[config.mk]
export PLATFORM = asap7
export DESIGN_NAME = if_fetch_unit
export DESIGN_NICKNAME = d
export VERILOG_FILES = /design/src/rtl/if_fetch_unit.sv
export SDC_FILE = /design/constraint.sdc
export NUM_CORES = 1
export LEC_CHECK = 0
export BUFFER_PORTS_ARGS = -buffer_cell BUFx2_ASAP7_75t_R
export CAP_MARGIN = 20
export CORE_ASPECT_RATIO = 0.75
export CORE_MARGIN = 1.2
export CORE_UTILIZATION = 50
export CORNER = BC
export DETAILED_ROUTE_END_ITERATION = 8
export PLACE_DENSITY = 0.78
export SYNTH_ARGS = -nofsm -noshare
export SYNTH_HDL_FRONTEND = slang
export SYNTH_SLANG_ARGS = --single-unit
[constraint.sdc]
# times in ps, capacitances in fF
create_clock -name sysclk -period 780 [get_ports sysclk]
set_clock_uncertainty 20 [all_clocks]
set_input_delay 156 -clock sysclk [delete_from_list [all_inputs] [get_ports sysclk]]
set_output_delay 156 -clock sysclk [all_outputs]
set_load 2 [all_outputs]
[src/rtl/if_fetch_unit.sv]
// rtl/if_fetch_unit.sv - MIPS instruction-fetch stage with variable-latency imem
//
// Purpose: owns the PC, issues one outstanding request at a time to the
// instruction memory, and presents one instruction per cycle (with its PC+4)
// to the IF/ID register. Handles stalls, branch/jump redirects, interrupts and
// exceptions.
//
// Ports:
//   sysclk, reset            clock and synchronous active-high reset
//   PC_Write                 1 = advance, 0 = stall and hold the presented word
//   redirect/redirect_target taken branch/jump and its target (bits [1:0] ignored)
//   irq, exception           interrupt (masked in kernel mode) and ID exception
//   imem_req/imem_addr       request to instruction memory, held until ack
//   imem_ack/imem_rdata      response for the outstanding request
//   IF_Instruction           instruction to IF/ID (0 when IF_valid=0)
//   IF_PC_plus_4             address of the presented instruction + 4
//   IF_valid                 IF_Instruction is a real instruction this cycle
//   PC                       current fetch address

module if_fetch_unit #(
  parameter logic [31:0] RESET_PC   = 32'h8000_0000,
  parameter logic [31:0] IRQ_VECTOR = 32'h8000_0004,
  parameter logic [31:0] EXC_VECTOR = 32'h8000_0008
) (
  input  logic        sysclk,
  input  logic        reset,
  input  logic        PC_Write,
  input  logic        redirect,
  input  logic [31:0] redirect_target,
  input  logic        irq,
  input  logic        exception,
  output logic        imem_req,
  output logic [31:0] imem_addr,
  input  logic        imem_ack,
  input  logic [31:0] imem_rdata,
  output logic [31:0] IF_Instruction,
  output logic [31:0] IF_PC_plus_4,
  output logic        IF_valid,
  output logic [31:0] PC
);

  typedef enum logic [1:0] {
    S_FETCH   = 2'd0,
    S_HOLD    = 2'd1,
    S_DISCARD = 2'd2
  } state_t;

  state_t      state_q, state_d;
  logic [31:0] pc_q, pc_d;
  logic [31:0] hold_q, hold_d;
  logic [31:0] pend_q, pend_d;
  logic [31:0] pc_plus_4;

  logic        irq_take;
  logic        event_hit;
  logic [31:0] event_target;

  assign pc_plus_4 = pc_q + 32'd4;
  assign PC        = pc_q;

  // Interrupts are masked while executing kernel code (PC[31]=1); exception
  // and redirect are never masked. Priority: exception > irq > redirect.
  assign irq_take  = irq && !pc_q[31];
  assign event_hit = exception || irq_take || redirect;

  always_comb begin
    event_target = redirect_target & ~32'd3;
    if (exception) begin
      event_target = EXC_VECTOR;
    end else if (irq_take) begin
      event_target = IRQ_VECTOR;
    end
  end

  always_ff @(posedge sysclk) begin
    if (reset) begin
      state_q <= S_FETCH;
      pc_q    <= RESET_PC;
      hold_q  <= 32'd0;
      pend_q  <= 32'd0;
    end else begin
      state_q <= state_d;
      pc_q    <= pc_d;
      hold_q  <= hold_d;
      pend_q  <= pend_d;
    end
  end

  always_comb begin
    state_d        = state_q;
    pc_d           = pc_q;
    hold_d         = hold_q;
    pend_d         = pend_q;
    imem_req       = 1'b0;
    imem_addr      = pc_q;
    IF_valid       = 1'b0;
    IF_Instruction = 32'd0;
    IF_PC_plus_4   = pc_plus_4;

    if (reset) begin
      // Memory shares this reset; any in-flight request is abandoned.
      IF_PC_plus_4 = 32'd0;
    end else begin
      case (state_q)
        S_FETCH: begin
          imem_req = 1'b1;
          if (imem_ack) begin
            if (event_hit) begin
              // Fetched word belongs to the wrong path: drop it.
              pc_d = event_target;
            end else begin
              IF_valid       = 1'b1;
              IF_Instruction = imem_rdata;
              if (PC_Write) begin
                pc_d = pc_plus_4;
              end else begin
                hold_d  = imem_rdata;
                state_d = S_HOLD;
              end
            end
          end else if (event_hit) begin
            // Request cannot be withdrawn; wait for its ack and discard it.
            pend_d  = event_target;
            state_d = S_DISCARD;
          end
        end

        S_HOLD: begin
          if (event_hit) begin
            pc_d    = event_target;
            state_d = S_FETCH;
          end else begin
            IF_valid       = 1'b1;
            IF_Instruction = hold_q;
            if (PC_Write) begin
              pc_d    = pc_plus_4;
              state_d = S_FETCH;
            end
          end
        end

        S_DISCARD: begin
          imem_req = 1'b1;
          if (event_hit) begin
            pend_d = event_target;
          end
          if (imem_ack) begin
            // A same-cycle event supersedes the latched target.
            pc_d    = event_hit ? event_target : pend_q;
            state_d = S_FETCH;
          end
        end

        default: begin
          state_d = S_FETCH;
        end
      endcase
    end
  end

endmodule

After elaboration in Yosys (flattened, before gate mapping)
Index checks and enable logic that the tools add are counted.
{ "word_totals": {"ramBits": 0, "elab_cells": 58, "out_inout_bits": 130, "latch_bits": 0, "reg_bits": 98, "mem_count": 0, "mem_bits_ro": 0} }
{ "classes": {"n_mul": 0, "n_eq_ne": 9, "bitwise": 2, "n_lt_le_gt_ge": 0, "shifts": 0, "mux": 30, "div": 0, "add_sub_neg": 1, "n_reduce_logical": 12} }
{ "ops": {"columns": ["cell", "count"], "rows": [
  ["two-way mux 32 bit", 13],
  ["one-hot mux 32 bit (2 select lines)", 2],
  ["one-hot mux 32 bit (3 select lines)", 1],
  ["adder 32 x 3 -> 32 bit, second input constant", 1],
  ["two-way mux 2 bit", 7],
  ["inequality test 3 bit, second input constant", 4],
  ["inequality test 2 bit, second input constant", 3],
  ["one-hot mux 2 bit (3 select lines)", 1],
  ["two-way mux 1 bit", 5],
  ["AND reduction 5 bit", 1],
  ["AND reduction 4 bit", 1],
  ["AND reduction 3 bit", 1],
  ["nonzero test 3 bit", 1],
  ["equality test 2 x 1 -> 1 bit, second input constant", 1],
  ["equality test 2 bit, second input constant", 1],
  ["zero test 2 bit", 1],
  ["logical OR 1 bit", 2],
  ["NOT 1 bit", 2],
  ["one-hot mux 1 bit (2 select lines)", 1],
  ["AND reduction 2 bit", 1],
  ["nonzero test 2 bit", 1],
  ["OR reduction 2 bit", 1],
  ["logical AND 1 bit", 1],
  ["zero test 1 bit", 1]
]} }

Longest topological paths before layout
Gate-level depths: netlist of run 1.
{ "logic_depth": {"depth_word": 8, "ltp_mapped": 8, "ltp_nobuf": 5} }

Least setup slack after synthesis of run 1
No wires, ideal clock.
{ "synth_timing": {"path_kind": "input to output", "from": "input port redirect", "to": "output port IF_Instruction[10]", "slack_ps": 287.6, "cell_stages": 8, "required_time_ps": 604.0, "arrival_time_ps": 316.4, "path_buffers": 3, "cell_sequence": "BUFx6f -> AOI211x1 -> AND3x1 -> BUFx2 -> BUFx2 -> NAND2x1 -> OA21x2 -> NOR2x1"} }
{ "synth_via": {"elab_chain_cells": 5, "elab_cells_between_ends": 6} }
{ "synth_lines": {"columns": ["element", "line", "rtl"], "rows": [
  ["from (decl)", "28", "input logic redirect,"],
  ["logical OR 1 bit *", "64", "assign event_hit = exception || irq_take || redirect;"],
  ["two-way mux 32 bit", "108", "if (event_hit) begin"],
  ["two-way mux 32 bit", "107", "if (imem_ack) begin"],
  ["one-hot mux 32 bit (2 select lines) *", "104", "case (state_q)"],
  ["two-way mux 32 bit *", "100", "if (reset) begin"],
  ["to (decl)", "36", "output logic [31:0] IF_Instruction,"]
]} }
Mark *: on every way between the ends. The rest lies on a longest branch, timed or not.

Worst setup path in the final report of run 1
{ "layout_timing": {"from": "input port irq", "to": "output port IF_Instruction[26]"} }
{ "layout_via": {"elab_chain_cells": 7, "elab_cells_between_ends": 8} }
{ "layout_lines": {"columns": ["element", "line", "rtl"], "rows": [
  ["from (decl)", "30", "input logic irq,"],
  ["logical AND 1 bit *", "63", "assign irq_take = irq && !pc_q[31];"],
  ["logical OR 1 bit * (2 in a row)", "64", null],
  ["two-way mux 32 bit", "108", null],
  ["two-way mux 32 bit", "107", null],
  ["one-hot mux 32 bit (2 select lines) *", "104", null],
  ["two-way mux 32 bit *", "100", null]
]} }
Marks and branches as above.

==> results of run 1 <==
==> tightest hold or removal path, stage by stage, from the launching register on <==
cell      delay [ps]
DFFHQNx1          39
OR3x1             12
INVx1              5
==> cells in the mapped netlist <==
| library cell | number | area share (%) |
|---|---|---|
| AND2x2 | 15 | 1.4 |
| AND3x1 | 23 | 2.2 |
| AND4x1 | 1 | 0.11 |
| AND5x1 | 1 | 0.13 |
| AO21x1 | 21 | 2.0 |
| AO221x1 | 15 | 2.4 |
| AO222x2 | 3 | 0.58 |
| AO22x1 | 2 | 0.29 |
| AO32x1 | 8 | 1.0 |
| AOI211x1 | 14 | 2.7 |
| AOI21x1 | 4 | 0.51 |
| AOI221x1 | 2 | 0.45 |
| AOI22x1 | 38 | 6.1 |
| BUFx2 | 87 | 7.0 |
| BUFx3 | 3 | 0.29 |
| BUFx6f | 2 | 0.32 |
| DFFHQNx1 | 98 | 31 |
| INVx1 | 72 | 3.5 |
| NAND2x1 | 88 | 8.5 |
| NAND2x2 | 1 | 0.16 |
| NOR2x1 | 79 | 7.6 |
| NOR3x1 | 3 | 0.53 |
| OA211x2 | 57 | 7.3 |
| OA21x2 | 50 | 5.6 |
| OAI21x1 | 8 | 1.0 |
| OAI22x1 | 1 | 0.16 |
| OR2x2 | 9 | 0.87 |
| OR3x1 | 19 | 1.8 |
| OR4x1 | 15 | 1.7 |
| OR5x1 | 4 | 0.51 |
| XNOR2x2 | 9 | 1.6 |
==> area by class of cell <==
cell class	count	area [sq um]	share of cell area (%)
multi-input combinational	490	52.1	50.5
inverter	72	3.16	3.07
sequential	98	28.6	27.7
tap	84	2.45	2.37
clock inverter	2	0.175	0.170
clock buffer	13	1.90	1.84
timing repair buffer	201	14.8	14.3
==> state kept, by name, summed over array words and instances (netlist names) <==
register / flops
state_q: 2
hold_q: 32
PC: 32
pend_q: 32
==> how the worst min path moves through the flow <==
| stage | slack [ps] | end | cells past startpoint | from |
|---|---|---|---|---|
| after global placement | 22 | pend_q[0]$_SDFFE_PP0P_ | 2 | pend_q[0]$_SDFFE_PP0P_ |
| after detailed placement | 21 | pend_q[1]$_SDFFE_PP0P_ | 2 | pend_q[1]$_SDFFE_PP0P_ |
| after global routing | 24 | pend_q[1]$_SDFFE_PP0P_ | 2 | pend_q[1]$_SDFFE_PP0P_ |
| after floorplan | 20 | pend_q[0]$_SDFFE_PP0P_ | 2 | pend_q[0]$_SDFFE_PP0P_ |
| after CTS | 22 | pend_q[0]$_SDFFE_PP0P_ | 2 | pend_q[0]$_SDFFE_PP0P_ |
| final | 22 | pend_q[0]$_SDFFE_PP0P_ | 2 | pend_q[0]$_SDFFE_PP0P_ |
==> kinds of logic after synthesis <==
group | count (synthesis) | share of synthesized area (%)
simple gates | 258 | 25.6
compound gates | 223 | 30.2
buf+inv | 164 | 11.1
flops | 98 | 31.5
xor+xnor | 9 | 1.59
==> layer usage <==
| layer | GRT usage [%] | share of wire (%) | wire, um | vias up |
|---|---|---|---|---|
| M1 | - | - | - | 2820 |
| M2 | 25.2 | 40 | 884 | 3856 |
| M3 | 17.8 | 42 | 923 | 570 |
| M4 | 3.39 | 12 | 257 | 131 |
| M5 | 3.83 | 5.9 | 130 | 0 |
| M6 | 0 | 0 | 0 | 0 |
| M7 | 0 | 0 | 0 | - |
==> placed cells by master, fill, tap and decap left out, types with 3 or more instances in the layout <==
| cell | n |
|---|---|
| NOR3x1 | 3 |
| BUFx2 | 198 |
| BUFx3 | 3 |
| AOI22x1 | 38 |
| NAND2x1 | 88 |
| AO21x1 | 21 |
| AND2x2 | 15 |
| AND3x1 | 23 |
| OR2x2 | 9 |
| OA21x2 | 50 |
| AO222x2 | 3 |
| DFFHQNx1 | 98 |
| OA211x2 | 57 |
| XNOR2x2 | 9 |
| BUFx4 | 9 |
| OR5x1 | 4 |
| INVx1 | 71 |
| NOR2x1 | 79 |
| OR3x1 | 19 |
| AO221x1 | 15 |
| AO32x1 | 8 |
| AOI21x1 | 4 |
| OR4x1 | 15 |
| AOI211x1 | 14 |
| OAI21x1 | 8 |
==> power breakdown <==
part	total, mW	leakage (nW)	internal, mW	switching [mW]
Clock	0.132	1.77	0.0653	0.0668
Sequential	0.208	16.0	0.199	0.00917
Combinational	0.0953	46.8	0.0427	0.0526
==> per-stage QoR <==
stage / power [mW] / area [sq um] / hold slack [ps] / utilization [%] / worst slack (ps)
floorplan: 0.287 / 90.7 / 19.9 / - / 288
global route: 0.446 / 103 / 23.9 / 58.7 / 186
CTS: 0.437 / 103 / 21.9 / 58.7 / 199
global placement: 0.310 / 101 / 21.6 / 57.5 / 200
detailed placement: 0.311 / 101 / 21.0 / 57.5 / 200
finish: 0.436 / 103 / 21.8 / 58.7 / 194
==> flow_summary_export.csv, run 1 <==
group,metric,value,unit
run_status,status,"finished clean",
worst_setup_path,worstRegToRegCells,5,
synth,synth_nets,823,
worst_setup_path,crit_path_end,"IF_Instruction[26]",
worst_setup_path,rrSetupSlack,393,ps
worst_setup_path,cp.depth,8,
finish,fill_cells,974,
synth,ys_warn_count,1,
worst_setup_path,path_buf_inv,3,
floorplan,initial_core_util,51.6,%
synth,ys_ff_latch,98,
finish,num-nets-final,943,
detailed_routing,avgRoutedWirePerCell,2.29,um
cts,cts.clk_slew.worst_paths,21,ps
worst_setup_path,cp_slowest_cell,"AND3x1",
worst_setup_path,cpPeakStageDelay,66,ps
worst_setup_path,worstPathMaxFanout,20,
synth,syn_inst,752,
timing,worstMarginPinSlew,223,ps
cts,ctsResizeCount,0,
finish,instances_no_fill,960,
detailed_routing,finalWirelength,2.20,mm
detailed_routing,via_count,7377,
floorplan,ioPinCount,201,
cts,tritoncts,"built",
timing,fmax,1.71,GHz
floorplan,die_x,18.0,um
worst_setup_path,crit_chain,"BUFx2, AOI211x1, AND3x1, BUFx3, NAND2x1, OA21x2, NOR2x1, BUFx2",
cts,numCtsBuffers,9,
worst_setup_path,reg2reg_to,"PC[23]$_SDFFE_PP0P_",
synth,syn_area,90.7,sq um
detailed_routing,ant_nets,0,
timing,rsz0062_at_grt,"false",
floorplan,die_area,253,sq um
detailed_routing,drtIter0Drc,234,
power,power.density,4220,nW/um^2
timing,setup_viol,0,
grt,overflow,0,
finish,syn_to_final_growth,13.7,%
placed_design,io_buffers,198,
cts,root_buffer,"BUFx4",
cts,numClockSinks,98,
cts,h-tree-depth,3,
placed_design,place_congestion,0.557,
cts,insertion_delay,50,ps
grt,grt_first_pass_wirelength,3.33,mm
cts,cts_hold_buf,0,
floorplan,coreArea,176,sq um
worst_setup_path,crit_top_cell,"BUFx2",
detailed_routing,routed_via_density,7.68,
timing,period_needed,586,ps
worst_setup_path,cp.required,604,ps
power,leakagePower,64.6,nW
floorplan,die_height,14.1,um
worst_setup_path,cp.arrival,410,ps
worst_setup_path,end_kind,"output port",
detailed_routing,drc,0,
timing,slew_violations,0,
cts,clk_path_buf_depth,2,
grt,grt_max_degree,65,
grt,grt_pass1_vias,6573,
cts,post-cts-setup-buffers,0,
grt,grt.total_usage,10.2,%
floorplan,row_count,42,
power,vdd_ir_drop_max,1.74,mV
worst_setup_path,worstSetupPathType,"in -> out",
placed_design,dp_cells,945,
timing,final_hold_viol_count,0,
synth,syn_area_per_cell,0.121,sq um
worst_setup_path,crit_path_start,"irq",
timing,fin_crit_sh,75.1,%
timing,slew_headroom,30.4,%
detailed_routing,dr.pass1.iters,4,
synth,yosysSeqAreaShare,31.5,%
worst_setup_path,critical_path.top_delay_family,"simple AND/OR/NAND/NOR gates",
worst_hold_path,worstHoldPathType,"reg -> reg",
finish,drive_gt1_share,41.2,%
finish,antennaDiodeCount,0,
worst_setup_path,cp-start-kind,"primary input",
worst_setup_path,r2r_start,"PC[31]$_SDFFE_PP1P_",
placed_design,dp_hpwl,1.53,mm
synth,synth.distinct_cells,31,
timing,final.setup.tns,0,ps
run,maxCapViolCount,0,
No activity file was read; power rests on OpenSTA's default activity.
==> run 2, diff against run 1 <==
--- a/config.mk
+++ b/config.mk
@@ -5,6 +5,7 @@
 export SDC_FILE = /design/constraint.sdc
 export NUM_CORES = 1
 export LEC_CHECK = 0
+export ABC_AREA = 1
 export BUFFER_PORTS_ARGS = -buffer_cell BUFx2_ASAP7_75t_R
 export CAP_MARGIN = 20
 export CORE_ASPECT_RATIO = 0.75
@@ -12,7 +13,7 @@
 export CORE_UTILIZATION = 50
 export CORNER = BC
 export DETAILED_ROUTE_END_ITERATION = 8
-export PLACE_DENSITY = 0.78
+export PLACE_DENSITY = 0.77
 export SYNTH_ARGS = -nofsm -noshare
 export SYNTH_HDL_FRONTEND = slang
 export SYNTH_SLANG_ARGS = --single-unit
==> constraint.sdc (replaced) <==
# times in ps, capacitances in fF
create_clock -name sysclk -period 550 [get_ports sysclk]
set_clock_uncertainty 20 [all_clocks]
set_input_delay 110 -clock sysclk [delete_from_list [all_inputs] [get_ports sysclk]]
set_output_delay 110 -clock sysclk [all_outputs]
set_load 2 [all_outputs]
==> run 2 against run 1 <==
Worst hold slack improved by 4.8 ps. Global-route usage down 0.22 points. Combinational power increased by 67%. Critical path depth stayed put. Worst setup slack got worse by 99 ps. Synthesized cell count grew 9.4%. Final cell count grew 8.4%. Routed wire length up 0.64%. Critical endpoint is now IF_Instruction[5]. Highest routed layer unchanged.
==> flow_summary_export.csv, run 2 <==
group,metric,value,unit
run_status,status,"finished clean",
floorplan,ioPinCount,201,
worst_setup_path,crit_path_end,"IF_Instruction[5]",
synth,synth.distinct_cells,27,
worst_setup_path,cp-start-kind,"primary input",
grt,grt.total_usage,9.99,%
synth,synth_comb_area_leader,"simple AND/OR/NAND/NOR gates",
power,vdd_ir_drop_max,2.47,mV
detailed_routing,finalWirelength,2.21,mm
detailed_routing,dr_wl_m4,280,um
floorplan,coreArea,183,sq um
synth,synthTopCellsByArea,"DFFHQNx1, AO32x1, NAND2x1",
power,leakagePower,64.7,nW
detailed_routing,dr_wl_m3,935,um
timing,fmax,2.20,GHz
worst_setup_path,r2r_start,"state_q[0]$_SDFFE_PP0P_",
cts,cts_hold_buf,0,
placed_design,dp_hpwl,1.63,mm
finish,antennaDiodeCount,0,
floorplan,row_count,43,
finish,num-nets-final,1021,
timing,slew_violations,0,
floorplan,initial_core_util,51.3,%
grt,m2_usage,24.8,%
synth,syn_area,93.9,sq um
synth,yosys.area_share.simple,28.4,%
grt,grt_max_degree,66,
worst_setup_path,worstRegToRegCells,7,
placed_design,io_buffers,198,
worst_setup_path,worstPathMaxFanout,33,
worst_setup_path,end_kind,"output port",
finish,syn_to_final_growth,14.8,%
grt,gr-usage-m3,17.1,%
worst_setup_path,crit_path_start,"irq",
synth,ys_warn_count,1,
synth,synth_top_area_share,30.4,%
cts,insertion_delay,51,ps
grt,overflow,0,
detailed_routing,ant_nets,0,
detailed_routing,dr.pass1.iters,4,
power,power.density,5930,nW/um^2
synth,synthTopCellsByCount,"INVx1, DFFHQNx1, BUFx2, NAND2x1, AND2x2",
cts,clk_path_buf_depth,2,
cts,tritoncts,"built",
timing,slew_headroom,29.0,%
cts,post-cts-setup-buffers,0,
grt,grt_first_pass_wirelength,3.38,mm
worst_setup_path,rrSetupSlack,200,ps
synth,yosysSeqAreaShare,30.4,%
timing,final_hold_viol_count,0,
floorplan,die_area,260,sq um
floorplan,die_x,18.2,um
detailed_routing,avgRoutedWirePerCell,2.12,um
synth,yosysMostFrequentCell,"INVx1",
grt,m4_usage,4.07,%
run,maxCapViolCount,0,
synth,synth_nets,894,
synth,ys_ff_latch,98,
grt,grt_pass1_vias,6554,
worst_hold_path,worstHoldPathType,"reg -> reg",
finish,final_cell_mix,"BUFx2, INVx1, DFFHQNx1",
synth,async_flop_share,0,%
grt,top_usage_layer,"M2",
cts,ctsResizeCount,0,
worst_setup_path,cp.required,420,ps
timing,fin_hold_ws,26.6,ps
cts,numClockSinks,98,
detailed_routing,routed_via_density,7.20,
placed_design,place_congestion,0.551,
synth,syn_inst,823,
synth,synthFlopType,"DFFHQNx1",
worst_hold_path,hp-start,"pend_q[2]$_SDFFE_PP0P_",
finish,drive_gt1_share,37.9,%
synth,yosys.area_share.adder,0,%
cts,root_buffer,"BUFx4",
worst_setup_path,reg2reg_to,"pend_q[24]$_SDFFE_PP0P_",
timing,worstMarginPinSlew,227,ps
detailed_routing,m2_length,878,um
finish,layout_commonest_cell,"BUFx2",
cts,numCtsBuffers,9,
synth,synth-compound-area-share,26.3,%
timing,period_needed,455,ps
detailed_routing,via_count,7490,
floorplan,die_height,14.3,um
worst_setup_path,cp.arrival,325,ps
timing,final.setup.tns,0,ps
cts,cts.clk_slew.worst_paths,23,ps
timing,rsz0062_at_grt,"false",
timing,fin_crit_sh,82.7,%
synth,synth_xor_xnor_area_share,2.39,%
synth,syn_area_per_cell,0.114,sq um
worst_setup_path,worstSetupPathType,"in -> out",
timing,setup_viol,0,
detailed_routing,drtIter0Drc,210,
synth,yosys.area.top_type,"DFFHQNx1",
cts,h-tree-depth,3,
detailed_routing,drc,0,
run 2: metrics by stage:
step	setup slack, ps	cell area (sq um)	util, %	power, mW	instances
global route	89.4	108	58.9	0.660	1041
finish	94.9	108	58.9	0.639	1041
CTS	101	108	58.9	0.642	1041
global placement	102	105	57.4	0.469	1025
detailed placement	102	105	57.4	0.470	1025
floorplan	180	93.9	-	0.432	823
run 2: power by group:
| group | switching (mW) | total [mW] | internal, mW | leakage [nW] |
|---|---|---|---|---|
| sequential | 0.0155 | 0.300 | 0.285 | 16.0 |
| combinational | 0.0887 | 0.159 | 0.0703 | 47.1 |
| clock | 0.107 | 0.180 | 0.0734 | 1.63 |
run 2: critical path: stages:
cell and delay (ps):
BUFx2 11, AND2x4 15, NOR2x2 11, NAND2x2 25, NOR2x1 62, AO32x1 47
AND2x2 16, BUFx2 15
run 2: cells by family after synthesis:
group / after synthesis
DFF: 98
and+or+nand+nor: 287
buffers and inverters: 208
xor gates and xnor gates: 14
AOI/OAI and AO/OA: 216
run 2: layout make-up:
| cell class | instances | area [sq um] |
|---|---|---|
| well taps | 86 | 2.51 |
| flip-flops and latches | 98 | 28.6 |
| clock buffers | 11 | 1.39 |
| multi-input cells | 517 | 53.6 |
| inverters | 121 | 5.32 |
| repair buffers | 203 | 15.0 |
| fillers | 1012 | 75.3 |
| clock inverters | 5 | 1.39 |
run 2: worst min-delay path by stage:
stage | to | slack [ps] | depth (start not counted)
5_1_grt | pend_q[31]$_SDFFE_PP0P_ | 29 | 2
2_1_floorplan | PC[2]$_SDFFE_PP0P_ | 26 | 3
4_1_cts | PC[2]$_SDFFE_PP0P_ | 26 | 3
3_3_place_gp | pend_q[31]$_SDFFE_PP0P_ | 27 | 2
3_5_place_dp | pend_q[31]$_SDFFE_PP0P_ | 28 | 2
6_report | PC[2]$_SDFFE_PP0P_ | 27 | 3
run 2: metal layers:
layer / part of all wire (%) / vias to the layer above
M6: 0 / 0
M2: 40 / 3852
M5: 5.2 / 0
M3: 42 / 521
M1: - / 2975
M7: 0 / -
M4: 13 / 142
==> run 3, diff against run 2 <==
==> config.mk (replaced) <==
export PLATFORM = asap7
export DESIGN_NAME = if_fetch_unit
export DESIGN_NICKNAME = d
export VERILOG_FILES = /design/src/rtl/if_fetch_unit.sv
export SDC_FILE = /design/constraint.sdc
export NUM_CORES = 1
export LEC_CHECK = 0
export ABC_AREA = 0
export BUFFER_PORTS_ARGS = -buffer_cell BUFx2_ASAP7_75t_R
export CAP_MARGIN = 20
export CORE_ASPECT_RATIO = 0.75
export CORE_MARGIN = 1.2
export CORE_UTILIZATION = 49
export CORNER = BC
export DETAILED_ROUTE_END_ITERATION = 8
export PLACE_DENSITY = 0.79
export SYNTH_ARGS = -nofsm -noshare
export SYNTH_HDL_FRONTEND = slang
export SYNTH_SLANG_ARGS = --single-unit
==> constraint.sdc (replaced) <==
# times in ps, capacitances in fF
create_clock -name sysclk -period 370 [get_ports sysclk]
set_clock_uncertainty 20 [all_clocks]
set_input_delay 74 -clock sysclk [delete_from_list [all_inputs] [get_ports sysclk]]
set_output_delay 74 -clock sysclk [all_outputs]
set_load 2 [all_outputs]
==> run 3 against run 2 <==
Utilization is 0.077 points higher. First-iteration DRC count is 1.9% lower. Routed wire length is 2.6% higher. Non-clock buffer count is 28 higher.
==> flow_summary_export.csv, run 3 (same netlist as run 1, synthesis figures left out) <==
group,metric,value,unit
run_status,status,"finished clean",
timing,slew_headroom,53.7,%
timing,fmax,2.76,GHz
run,maxCapViolCount,0,
detailed_routing,finalWirelength,2.27,mm
power,leakagePower,69.0,nW
worst_setup_path,worstPathMaxFanout,7,
grt,overflow,0,
worst_setup_path,worstSetupPathType,"reg -> out",
worst_setup_path,cp.arrival,268,ps
placed_design,io_buffers,198,
floorplan,coreArea,182,sq um
detailed_routing,drc,0,
placed_design,dp_hpwl,1.69,mm
cts,cts_hold_buf,0,
worst_hold_path,holdPathStages,3,
cts,tritoncts,"built",
timing,period_needed,362,ps
worst_setup_path,cp.required,276,ps
timing,rsz0062_at_grt,"false",
worst_setup_path,cpPeakStageDelay,49,ps
worst_setup_path,rrSetupSlack,86,ps
cts,root_buffer,"BUFx4",
placed_design,placed_area,103,sq um
timing,final.setup.tns,0,ps
finish,layout_commonest_cell,"BUFx2",
power,power.density,8480,nW/um^2
detailed_routing,dr_wl_m4,324,um
worst_setup_path,r2r_start,"PC[31]$_SDFFE_PP1P_",
floorplan,ioPinCount,201,
cts,h-tree-depth,3,
detailed_routing,routed_via_density,7.66,
timing,final_hold_viol_count,0,
timing,setup_viol,0,
floorplan,die_height,14.2,um
detailed_routing,avgRoutedWirePerCell,2.28,um
placed_design,place_ws,40.0,ps
worst_setup_path,cp-start-kind,"register",
detailed_routing,via_count,7602,
grt,grt_max_degree,76,
cts,numClockSinks,98,
floorplan,initial_core_util,49.9,%
floorplan,row_count,43,
detailed_routing,dr_wl_m3,939,um
detailed_routing,dr.pass1.iters,4,
worst_setup_path,reg2reg_to,"PC[7]$_SDFFE_PP0P_",
power,vdd_ir_drop_max,3.83,mV
floorplan,die_area,257,sq um
finish,syn_to_final_growth,18.2,%
timing,worstMarginPinSlew,148,ps
worst_setup_path,end_kind,"output port",
finish,num-nets-final,973,
grt,grt.total_usage,10.4,%
worst_setup_path,crit_chain,"OR5x2, BUFx3, NOR2x1, AND3x2, XNOR2x2, AND2x2, BUFx2",
finish,finish.instance_area,107,sq um
cts,insertion_delay,52,ps
worst_setup_path,cp_slowest_cell,"OR5x2",
timing,fin_crit_sh,98.0,%
detailed_routing,drtIter0Drc,206,
detailed_routing,m2_length,873,um
cts,clk_path_buf_depth,2,
worst_setup_path,worstRegToRegCells,7,
worst_hold_path,min_to,"pend_q[29]$_SDFFE_PP0P_",
floorplan,die_x,18.1,um
worst_hold_path,worstHoldPathType,"in -> reg",
finish,drive_gt1_share,44.8,%
worst_hold_path,hp-start,"redirect_target[29]",
cts,numCtsBuffers,9,
placed_design,place_congestion,0.576,
grt,grt_pass1_vias,6713,
finish,fill_cells,988,
detailed_routing,ant_nets,0,
finish,final_cell_mix,"BUFx2, DFFHQNx1, NAND2x1",
timing,slew_violations,0,
finish,antennaDiodeCount,0,
grt,grt_first_pass_wirelength,3.41,mm
cts,cts.clk_slew.worst_paths,25,ps
timing,fin_ws,7.58,ps
## run 3: changes by cell type in the layout (fill, tap and decap cells not counted), sizes merged, moves of 27 or more
cell | previous run | this run
INV | 122 | 73
OA21 | 5 | 50
AO32 | 61 | 8
AOI21 | 34 | 4
AOI22 | 6 | 38
BUF | 214 | 241
AND2 | 76 | 15
## run 3: power breakdown
group / switching, mW / internal (mW)
clock: 0.166 / 0.0954
combinational: 0.118 / 0.0940
sequential: 0.0165 / 0.420
total: 0.300 / 0.610
## run 3: final cells by class
type / instances / area, sq um / area share (%)
well taps: 86 / 2.51 / 2.34
multi-input cells: 490 / 52.2 / 48.7
clock buffers: 10 / 1.15 / 1.07
inverters: 72 / 3.15 / 2.94
flip-flops and latches: 98 / 28.7 / 26.8
repair buffers: 231 / 17.7 / 16.5
clock inverters: 6 / 1.76 / 1.65
## run 3: worst max path at each step
stage                                     to                 from  slack (ps)
after global routing        IF_PC_plus_4[31]  PC[22]$_SDFFE_PP0P_         0.1
after detailed placement   IF_Instruction[1]             redirect          40
after CTS                   IF_PC_plus_4[18]   PC[5]$_SDFFE_PP0P_         0.3
after global placement     IF_Instruction[1]             redirect          40
after floorplan           IF_Instruction[10]             redirect          42
final                       IF_PC_plus_4[18]   PC[5]$_SDFFE_PP0P_           8
## run 3: routing by layer
metal	share of wire, %	vias to the layer above	GRT usage (%)
M7	0	-	0
M6	0	0	0
M5	5.8	0	3.47
M4	14	134	4.12
M3	41	607	17.9
M2	38	3980	25.6
M1	-	2881	-
## run 3: what timing repair did
| action | 4_1_cts | 5_1_grt |
|---|---|---|
| gates resized for setup | 5 | 10 |
| setup buffers | 2 | 11 |
| gates cloned | 0 | 0 |
| endpoints found under the setup margin | 8 | 22 |
## run 3: worst max-delay path: cells and delay by family (launching register included)
kind                      cells  cell delay (ps)
xor gates and xnor gates      1               27
buffers and inverters         2               39
DFF                           1               41
and+or+nand+nor               4              107
## run 3: through the flow
step / instances / total power [mW] / util [%] / hold slack [ps]
after floorplan: 752 / 0.604 / - / 19.9
after global placement: 964 / 0.657 / 56.6 / 20.9
after detailed placement: 964 / 0.659 / 56.6 / 20.6
after CTS: 982 / 0.907 / 58.3 / 13.0
after global routing: 993 / 0.934 / 59.0 / 11.6
final: 993 / 0.910 / 59.0 / 14.5
